File: src/rtl/mem_port_arbiter_pkg.sv
`default_nettype none
// ============================================================================
// Module   : mem_port_arbiter_pkg
// Brief    : Shared state encoding and default constants for the
//            instruction/data memory port arbiter.
// Revision : 1.0 - initial release
// ============================================================================
package mem_port_arbiter_pkg;

  // Default widths and limits; the arbiter parameters take these as defaults
  localparam int MEM_ADDR_W     = 32;
  localparam int MEM_DATA_W     = 64;
  localparam int MEM_TIMEOUT    = 255;
  localparam int ARB_STREAK_MAX = 3;

  // Fixed internal widths
  localparam int WAIT_W    = 9;   // wait-state counter
  localparam int STREAK_W  = 2;   // consecutive data-grant counter
  localparam int IF_DATA_W = 32;  // instruction word

  // Arbiter FSM encoding
  typedef enum logic [1:0] {
    IDLE     = 2'd0,
    GRANT_DM = 2'd1,
    GRANT_IF = 2'd2,
    DONE     = 2'd3
  } arb_state_t;

endpackage
`default_nettype wire

File: src/rtl/mem_port_arbiter_if.sv
`default_nettype none
// ============================================================================
// Module   : mem_port_arbiter_if
// Brief    : Bundle of the fetch port, data port and memory port seen by the
//            arbiter. 'slave' is the arbiter's view, 'master' the view of
//            the surrounding core and memory.
// Revision : 1.0 - initial release
// ============================================================================
interface mem_port_arbiter_if
  import mem_port_arbiter_pkg::*;
#(
  parameter int ADDR_W = MEM_ADDR_W,
  parameter int DATA_W = MEM_DATA_W
);

  // Fetch port
  logic                 if_req;
  logic [ADDR_W-1:0]    if_addr;
  logic [IF_DATA_W-1:0] if_rdata;
  logic                 if_ack;
  logic                 if_stall;

  // Data port
  logic                 dm_req;
  logic                 dm_we;
  logic                 dm_byte;
  logic                 dm_double;
  logic [ADDR_W-1:0]    dm_addr;
  logic [DATA_W-1:0]    dm_wdata;
  logic [DATA_W-1:0]    dm_rdata;
  logic                 dm_ack;
  logic                 dm_stall;

  // Single-ported memory
  logic                 mem_req;
  logic                 mem_we;
  logic                 mem_byte;
  logic                 mem_double;
  logic [ADDR_W-1:0]    mem_addr;
  logic [DATA_W-1:0]    mem_wdata;
  logic [DATA_W-1:0]    mem_rdata;
  logic                 mem_ready;

  // Status
  logic                 err_timeout;

  modport slave (
    input  if_req, if_addr,
    input  dm_req, dm_we, dm_byte, dm_double, dm_addr, dm_wdata,
    input  mem_rdata, mem_ready,
    output if_rdata, if_ack, if_stall,
    output dm_rdata, dm_ack, dm_stall,
    output mem_req, mem_we, mem_byte, mem_double, mem_addr, mem_wdata,
    output err_timeout
  );

  modport master (
    output if_req, if_addr,
    output dm_req, dm_we, dm_byte, dm_double, dm_addr, dm_wdata,
    output mem_rdata, mem_ready,
    input  if_rdata, if_ack, if_stall,
    input  dm_rdata, dm_ack, dm_stall,
    input  mem_req, mem_we, mem_byte, mem_double, mem_addr, mem_wdata,
    input  err_timeout
  );

endinterface
`default_nettype wire

File: src/rtl/mem_port_arbiter_arb_priority_sel.sv
`default_nettype none
// ============================================================================
// Module   : arb_priority_sel
// Brief    : Chooses between the fetch and data requester. Data normally
//            wins; after STREAK_MAX consecutive data grants taken while a
//            fetch was waiting, the fetch is served once.
// Revision : 1.0 - initial release
// ============================================================================
module arb_priority_sel
  import mem_port_arbiter_pkg::*;
#(
  parameter int STREAK_MAX = ARB_STREAK_MAX
) (
  input  logic clk,
  input  logic rst_n,
  input  logic if_req,
  input  logic dm_req,
  input  logic take,      // a grant is being taken this cycle
  output logic grant_dm,
  output logic grant_if
);

  localparam logic [STREAK_W-1:0] c_streak_max = STREAK_W'(STREAK_MAX);

  logic [STREAK_W-1:0] r_streak;
  logic                w_fetch_turn;

  // The fetch is owed a slot only if it is actually waiting
  assign w_fetch_turn = if_req && (r_streak == c_streak_max);
  assign grant_dm     = dm_req && !w_fetch_turn;
  assign grant_if     = if_req && !grant_dm;

  // Track how many data grants in a row have starved a pending fetch
  always_ff @(posedge clk or negedge rst_n) begin
    if (!rst_n) begin
      r_streak <= '0;
    end else if (take) begin
      if (grant_if) begin
        r_streak <= '0;
      end else if (grant_dm) begin
        if (if_req) begin
          if (r_streak != '1) begin
            r_streak <= r_streak + 1'b1;
          end
        end else begin
          r_streak <= '0;
        end
      end
    end
  end

endmodule
`default_nettype wire

File: src/rtl/mem_port_arbiter.sv
`default_nettype none
// ============================================================================
// Module   : mem_port_arbiter
// Brief    : Shares one single-ported memory between an instruction fetch
//            port and a data port. Each access runs IDLE -> GRANT -> DONE;
//            a stalled memory is abandoned after TIMEOUT wait states with
//            zero read data and a sticky error flag.
// Revision : 1.0 - initial release
// ============================================================================
module mem_port_arbiter
  import mem_port_arbiter_pkg::*;
#(
  parameter int ADDR_W     = MEM_ADDR_W,
  parameter int DATA_W     = MEM_DATA_W,
  parameter int TIMEOUT    = MEM_TIMEOUT,
  parameter int STREAK_MAX = ARB_STREAK_MAX
) (
  input  logic              clk,
  input  logic              rst_n,
  mem_port_arbiter_if.slave bus
);

  localparam logic [WAIT_W-1:0] c_timeout = WAIT_W'(TIMEOUT);

  arb_state_t           r_state;
  logic                 r_mem_req;
  logic                 r_mem_we;
  logic                 r_mem_byte;
  logic                 r_mem_double;
  logic [ADDR_W-1:0]    r_mem_addr;
  logic [DATA_W-1:0]    r_mem_wdata;
  logic [IF_DATA_W-1:0] r_if_rdata;
  logic [DATA_W-1:0]    r_dm_rdata;
  logic                 r_if_ack;
  logic                 r_dm_ack;
  logic                 r_err_timeout;
  logic [WAIT_W-1:0]    r_wait;

  logic                 w_grant_dm;
  logic                 w_grant_if;
  logic                 w_take;
  logic [WAIT_W-1:0]    w_wait_inc;
  logic                 w_wait_expired;

  // Requests are only looked at in IDLE, so DONE never re-grants
  assign w_take = (r_state == IDLE) && (w_grant_dm || w_grant_if);

  // This wait cycle is the one that brings the count up to the limit
  assign w_wait_inc     = r_wait + 1'b1;
  assign w_wait_expired = (w_wait_inc == c_timeout);

  arb_priority_sel #(
    .STREAK_MAX (STREAK_MAX)
  ) u_arb_priority_sel (
    .clk      (clk),
    .rst_n    (rst_n),
    .if_req   (bus.if_req),
    .dm_req   (bus.dm_req),
    .take     (w_take),
    .grant_dm (w_grant_dm),
    .grant_if (w_grant_if)
  );

  // Access sequencer: grant, wait for memory or timeout, pulse ack, return
  always_ff @(posedge clk or negedge rst_n) begin
    if (!rst_n) begin
      r_state       <= IDLE;
      r_mem_req     <= 1'b0;
      r_mem_we      <= 1'b0;
      r_mem_byte    <= 1'b0;
      r_mem_double  <= 1'b0;
      r_mem_addr    <= '0;
      r_mem_wdata   <= '0;
      r_if_rdata    <= '0;
      r_dm_rdata    <= '0;
      r_if_ack      <= 1'b0;
      r_dm_ack      <= 1'b0;
      r_err_timeout <= 1'b0;
      r_wait        <= '0;
    end else begin
      r_if_ack <= 1'b0;
      r_dm_ack <= 1'b0;
      case (r_state)
        IDLE: begin
          if (w_take) begin
            r_mem_req <= 1'b1;
            r_wait    <= '0;
            if (w_grant_dm) begin
              r_state      <= GRANT_DM;
              r_mem_we     <= bus.dm_we;
              r_mem_byte   <= bus.dm_byte;
              r_mem_double <= bus.dm_double;
              r_mem_addr   <= bus.dm_addr;
              r_mem_wdata  <= bus.dm_wdata;
            end else if (w_grant_if) begin
              // Fetches are always plain word reads
              r_state      <= GRANT_IF;
              r_mem_we     <= 1'b0;
              r_mem_byte   <= 1'b0;
              r_mem_double <= 1'b0;
              r_mem_addr   <= bus.if_addr;
              r_mem_wdata  <= '0;
            end
          end
        end

        GRANT_DM, GRANT_IF: begin
          if (bus.mem_ready || w_wait_expired) begin
            r_state   <= DONE;
            r_mem_req <= 1'b0;
            if (!bus.mem_ready) begin
              r_err_timeout <= 1'b1;
            end
            if (r_state == GRANT_IF) begin
              r_if_ack   <= 1'b1;
              r_if_rdata <= bus.mem_ready ? bus.mem_rdata[IF_DATA_W-1:0] : '0;
            end else begin
              r_dm_ack <= 1'b1;
              // Stores leave the last load data in place
              if (!r_mem_we) begin
                r_dm_rdata <= bus.mem_ready ? bus.mem_rdata : '0;
              end
            end
          end
          if (!bus.mem_ready) begin
            r_wait <= w_wait_inc;
          end
        end

        DONE: begin
          r_state <= IDLE;
        end

        default: begin
          r_state <= IDLE;
        end
      endcase
    end
  end

  assign bus.mem_req     = r_mem_req;
  assign bus.mem_we      = r_mem_we;
  assign bus.mem_byte    = r_mem_byte;
  assign bus.mem_double  = r_mem_double;
  assign bus.mem_addr    = r_mem_addr;
  assign bus.mem_wdata   = r_mem_wdata;
  assign bus.if_rdata    = r_if_rdata;
  assign bus.if_ack      = r_if_ack;
  assign bus.dm_rdata    = r_dm_rdata;
  assign bus.dm_ack      = r_dm_ack;
  assign bus.err_timeout = r_err_timeout;
  assign bus.if_stall    = bus.if_req & ~r_if_ack;
  assign bus.dm_stall    = bus.dm_req & ~r_dm_ack;

endmodule
`default_nettype wire
File: src/flat_wrapper.sv
// flat-port wrapper written by rule: the top's interface ports become plain ports
module mem_port_arbiter_flat import mem_port_arbiter_pkg::*;
#(
  parameter int ADDR_W     = MEM_ADDR_W,
  parameter int DATA_W     = MEM_DATA_W,
  parameter int TIMEOUT    = MEM_TIMEOUT,
  parameter int STREAK_MAX = ARB_STREAK_MAX
)
  (clk, rst_n, bus_if_req, bus_if_addr, bus_dm_req, bus_dm_we, bus_dm_byte, bus_dm_double, bus_dm_addr, bus_dm_wdata, bus_mem_rdata, bus_mem_ready, bus_if_rdata, bus_if_ack, bus_if_stall, bus_dm_rdata, bus_dm_ack, bus_dm_stall, bus_mem_req, bus_mem_we, bus_mem_byte, bus_mem_double, bus_mem_addr, bus_mem_wdata, bus_err_timeout);
  mem_port_arbiter_if #(.ADDR_W(ADDR_W), .DATA_W(DATA_W)) bus_i ();
  input  logic clk;
  input  logic rst_n;
  input wire logic [$bits(bus_i.if_req)-1:0] bus_if_req;
  input wire logic [$bits(bus_i.if_addr)-1:0] bus_if_addr;
  input wire logic [$bits(bus_i.dm_req)-1:0] bus_dm_req;
  input wire logic [$bits(bus_i.dm_we)-1:0] bus_dm_we;
  input wire logic [$bits(bus_i.dm_byte)-1:0] bus_dm_byte;
  input wire logic [$bits(bus_i.dm_double)-1:0] bus_dm_double;
  input wire logic [$bits(bus_i.dm_addr)-1:0] bus_dm_addr;
  input wire logic [$bits(bus_i.dm_wdata)-1:0] bus_dm_wdata;
  input wire logic [$bits(bus_i.mem_rdata)-1:0] bus_mem_rdata;
  input wire logic [$bits(bus_i.mem_ready)-1:0] bus_mem_ready;
  output wire logic [$bits(bus_i.if_rdata)-1:0] bus_if_rdata;
  output wire logic [$bits(bus_i.if_ack)-1:0] bus_if_ack;
  output wire logic [$bits(bus_i.if_stall)-1:0] bus_if_stall;
  output wire logic [$bits(bus_i.dm_rdata)-1:0] bus_dm_rdata;
  output wire logic [$bits(bus_i.dm_ack)-1:0] bus_dm_ack;
  output wire logic [$bits(bus_i.dm_stall)-1:0] bus_dm_stall;
  output wire logic [$bits(bus_i.mem_req)-1:0] bus_mem_req;
  output wire logic [$bits(bus_i.mem_we)-1:0] bus_mem_we;
  output wire logic [$bits(bus_i.mem_byte)-1:0] bus_mem_byte;
  output wire logic [$bits(bus_i.mem_double)-1:0] bus_mem_double;
  output wire logic [$bits(bus_i.mem_addr)-1:0] bus_mem_addr;
  output wire logic [$bits(bus_i.mem_wdata)-1:0] bus_mem_wdata;
  output wire logic [$bits(bus_i.err_timeout)-1:0] bus_err_timeout;
  assign bus_i.if_req = bus_if_req;
  assign bus_i.if_addr = bus_if_addr;
  assign bus_i.dm_req = bus_dm_req;
  assign bus_i.dm_we = bus_dm_we;
  assign bus_i.dm_byte = bus_dm_byte;
  assign bus_i.dm_double = bus_dm_double;
  assign bus_i.dm_addr = bus_dm_addr;
  assign bus_i.dm_wdata = bus_dm_wdata;
  assign bus_i.mem_rdata = bus_mem_rdata;
  assign bus_i.mem_ready = bus_mem_ready;
  assign bus_if_rdata = bus_i.if_rdata;
  assign bus_if_ack = bus_i.if_ack;
  assign bus_if_stall = bus_i.if_stall;
  assign bus_dm_rdata = bus_i.dm_rdata;
  assign bus_dm_ack = bus_i.dm_ack;
  assign bus_dm_stall = bus_i.dm_stall;
  assign bus_mem_req = bus_i.mem_req;
  assign bus_mem_we = bus_i.mem_we;
  assign bus_mem_byte = bus_i.mem_byte;
  assign bus_mem_double = bus_i.mem_double;
  assign bus_mem_addr = bus_i.mem_addr;
  assign bus_mem_wdata = bus_i.mem_wdata;
  assign bus_err_timeout = bus_i.err_timeout;
  mem_port_arbiter #(.ADDR_W(ADDR_W), .DATA_W(DATA_W), .TIMEOUT(TIMEOUT), .STREAK_MAX(STREAK_MAX)) u_core (.clk(clk), .rst_n(rst_n), .bus(bus_i));
endmodule
File: config.mk
export PLATFORM = asap7
export DESIGN_NAME = mem_port_arbiter_flat
export DESIGN_NICKNAME = d
export VERILOG_FILES = /design/src/rtl/mem_port_arbiter_pkg.sv /design/src/rtl/mem_port_arbiter_if.sv /design/src/rtl/mem_port_arbiter_arb_priority_sel.sv /design/src/rtl/mem_port_arbiter.sv /design/src/flat_wrapper.sv
export SDC_FILE = /design/constraint.sdc
export NUM_CORES = 1
export LEC_CHECK = 0
export BUFFER_PORTS_ARGS = -buffer_cell BUFx2_ASAP7_75t_R
export CAP_MARGIN = 20
export CORE_UTILIZATION = 50
export CORNER = TC
export DETAILED_ROUTE_END_ITERATION = 7
export PLACE_DENSITY_LB_ADDON = 0.2
export REMOVE_ABC_BUFFERS = 1
export SLEW_MARGIN = 20
export SYNTH_ARGS = -nofsm -noshare
export SYNTH_HDL_FRONTEND = slang
export SYNTH_SLANG_ARGS = --single-unit
File: constraint.sdc
# times in ps, capacitances in fF
create_clock -name clk -period 310 [get_ports clk]
set_input_delay 31 -clock clk [delete_from_list [all_inputs] [get_ports clk]]
set_output_delay 31 -clock clk [all_outputs]
set_load 5 [all_outputs]
==> impl_metrics.tcl <==
set metrics [dict create \
    vdd_ir_drop_max_v 0.00964 \
    layout-drive-gt1-share 0.502 \
    power.net_switching_mw 2.10 \
    fillers 1157 \
    postSynthCellCount 944 \
    layout_commonest_cell "BUFx2_ASAP7_75t_R" \
    detailedRoute.firstIterationViolations 409 \
    grt_pass1_vias 12700 \
    htreeDepth 1 \
    power_density_mw_per_mm2 22800 \
    root_buffer "BUFx4_ASAP7_75t_R" \
    core_area_um2 283 \
    maximum_number_of_pins_on_one_net_before_global_route_repair 71 \
    req_time_crit_path_ps 399 \
    diodes 0 \
    hpwlAfterDp_mm 2.59 \
    synth-async-reset-ratio 1.00 \
    synth_register_bits 212 \
    cp_slowest_cell "DFFASRHQNx1_ASAP7_75t_R" \
    cap_viol_max_count 0 \
    internal_power_mw 2.96 \
    leading_cell_types_in_the_layout_fill_and_taps_excluded "849 x BUFx2_ASAP7_75t_R, 212 x DFFASRHQNx1_ASAP7_75t_R, 212 x TIEHIx1_ASAP7_75t_R, 207 x INVx1_ASAP7_75t_R, 134 x AO21x1_ASAP7_75t_R" \
    hold_viol 0 \
    worst_skew_pair.late_latency_ps 97 \
    die-width_um 18.9 \
    clock.fmax_mhz 3370 \
    syn_to_final_growth_pct 54.7 \
    clock_power_share 0.131 \
    route.detailed.vias_per_inst 6.77 \
    worstPathCellList "OR2x6 > OA21x2 > BUFx6f > AO32x1 > BUFx2" \
    detail_route.first_pass.iterations 4 \
    synth_area_per_cell_um2 0.152 \
    leak_pwr_nw 154 \
    design.final.nets 2180 \
    clock-skew-final_ps 7.32 \
    dp_cells 1633 \
    floorplan.initialDensity 0.507 \
    ant_nets 0 \
    gpl.final_weighted_congestion 0.581 \
    synth.yosys.warnings 1 \
    cts_tree "built" \
    wl_mm 4.55 \
    worst-path-buf-inv 2 \
    wl_per_cell_um 2.15 \
    hold_class "input port to flop" \
    timing.setup.tns_ps 0 \
    global_route_overflow 0 \
    synth-seq-area-share 0.560 \
    rsz_0062_raised_after_global_routing "no" \
    drv_slew 0 \
    numClockSinks 212 \
    post-route-util 0.784 \
    vias 14400 \
    drc 0 \
    die-height_um 18.9 \
    setup-violations-final 0 \
    critPathMaxStageDelay_ps 74 \
    crit_family "compound AO/OA/AOI/OAI gates" \
    timing.critical_path.fanout_max 70 \
    period_minus_slack_ps 297 \
    io-pin-count 401 \
    criticalPathCategory "flop to flop" \
    grt_util_all_layers 0.140 \
    synthFlopType "DFFASRHQNx1_ASAP7_75t_R" \
    syn-cell-area_um2 143 \
    portBuffers 400 \
    slew_headroom 0.518 \
    finalHoldWorstSlack_ps 4.21 \
    startpoint_type "flop" \
    die-area_um2 359 \
    power.sequential.fraction 0.308 \
    placement_rows 62 \
    grt_pass1_wl_mm 6.64 \
    final.period_utilization 0.958 \
    synth_cell_type_count 31 \
    worst_setup_hold_path_clk_slew_ps 16 \
    cts_buffer_depth 3 \
    cts-buffers-inserted 25 \
    worstPathArrival_ps 386 \
    power.combinational.fraction 0.561 \
    layoutNonFillerInstCount 2121 \
    end_kind "flop" \
    status "completed" \
    worst_margin_pin_slew_ps 154 \
    swShare 0.415 \
]
[worst min-delay path, cell delays in order]
cell and delay [ps]:
BUFx2_ASAP7_75t_R 15, BUFx2_ASAP7_75t_R 17, BUFx2_ASAP7_75t_R 17, AO22x1_ASAP7_75t_R 18, AO21x1_ASAP7_75t_R 18
[repair_timing]
item,4_1_cts,5_1_grt
setup buffers,0,2
hold buffers,338,104
hold endpoints to repair,264,67
setup endpoints to repair,0,29
[flip-flops by register name (all words and copies together), names as in the netlist, 2 cells and up]
register and count:
u_core.bus.if_rdata 32, u_core.r_state 2, u_core.bus.dm_rdata 64, u_core.r_wait 9, u_core.bus.mem_addr 32, u_core.u_arb_priority_sel.r_streak 2, u_core.bus.mem_wdata 64
[kinds of logic after synthesis]
kind of cell | after synthesis | share of synthesized area
compound gates | 377 | 0.286
buf+inv | 280 | 0.103
flops | 212 | 0.560
simple gates | 71 | 0.0468
xor+xnor | 3 | 0.00336
other cells | 1 | 0.000305
[cell usage after synthesis (2+ instances only)]
master	n	share of area
DFFASRHQNx1_ASAP7_75t_R	212	0.56
INVx1_ASAP7_75t_R	207	0.063
AO21x1_ASAP7_75t_R	134	0.082
AO22x1_ASAP7_75t_R	96	0.088
AO32x1_ASAP7_75t_R	68	0.055
BUFx2_ASAP7_75t_R	65	0.033
NAND2x1_ASAP7_75t_R	35	0.021
OA21x2_ASAP7_75t_R	34	0.024
OA211x2_ASAP7_75t_R	33	0.027
AND2x2_ASAP7_75t_R	11	0.0067
AND3x1_ASAP7_75t_R	5	0.0031
OAI21x1_ASAP7_75t_R	5	0.0041
AOI21x1_ASAP7_75t_R	4	0.0033
BUFx6f_ASAP7_75t_R	4	0.0041
OR3x1_ASAP7_75t_R	4	0.0024
AND4x1_ASAP7_75t_R	3	0.0021
BUFx3_ASAP7_75t_R	3	0.0018
OR2x2_ASAP7_75t_R	3	0.0018
OR5x1_ASAP7_75t_R	3	0.0024
NOR2x1_ASAP7_75t_R	2	0.0012
OR4x1_ASAP7_75t_R	2	0.0014
XNOR2x2_ASAP7_75t_R	2	0.0022
[final cells by class]
class | instances | area (um2) | share of cell area
Clock inverter | 2 | 0.146 | 0.000657
Tap cell | 124 | 3.62 | 0.0163
Inverter | 207 | 9.05 | 0.0408
Timing Repair Buffer | 871 | 64.8 | 0.292
Clock buffer | 42 | 6.24 | 0.0281
Multi-Input combinational cell | 451 | 48.3 | 0.218
Tie cell | 212 | 9.27 | 0.0418
Sequential cell | 212 | 80.4 | 0.362
[power by group through the flow]
stage | clock (mW) | sequential [mW] | combinational [mW]
final | 0.663 | 1.56 | 2.84
after global routing | 0.691 | 1.57 | 2.93
after CTS | 0.662 | 1.55 | 2.75
after detailed placement | 0 | 1.56 | 2.52
after global placement | 0 | 1.56 | 2.50
after floorplan | 0 | 1.55 | 1.85
[metrics by stage]
stage	total power, mW	instance area [um2]	worst slack, ps
after floorplan	3.40	147	-325
after global placement	4.06	183	37.2
after detailed placement	4.09	183	30.4
after CTS	4.96	214	16.1
after global routing	5.20	222	8.63
final	5.06	222	13.0
[per-layer routing]
layer	wire [um]	track usage
M7	0	0
M6	0	0
M5	248	0.0427
M4	774	0.0659
M3	2200	0.279
M2	1330	0.307
[path summary, 6_finish.rpt]
kind,slack [ps],cells after the start,start,endpoint
hold / removal,4,5,bus_mem_rdata[35],u_core.bus.dm_rdata[35]$_DFFE_PN0P_
hold reg to reg,70,2,u_core.bus.mem_addr[16]$_DFFE_PN0P_,u_core.bus.mem_addr[16]$_DFFE_PN0P_
min in group asynchronous,12,5,rst_n,u_core.bus.if_rdata[17]$_DFFE_PN0P_
max in group asynchronous,242,5,rst_n,u_core.bus.mem_wdata[59]$_DFFE_PN0P_
setup reg to reg,13,5,u_core.u_arb_priority_sel.r_streak[0]$_DFFE_PN0P_,u_core.bus.mem_wdata[48]$_DFFE_PN0P_
setup / recovery,13,5,u_core.u_arb_priority_sel.r_streak[0]$_DFFE_PN0P_,u_core.bus.mem_wdata[48]$_DFFE_PN0P_
No activity file was read; power rests on OpenSTA's default activity.
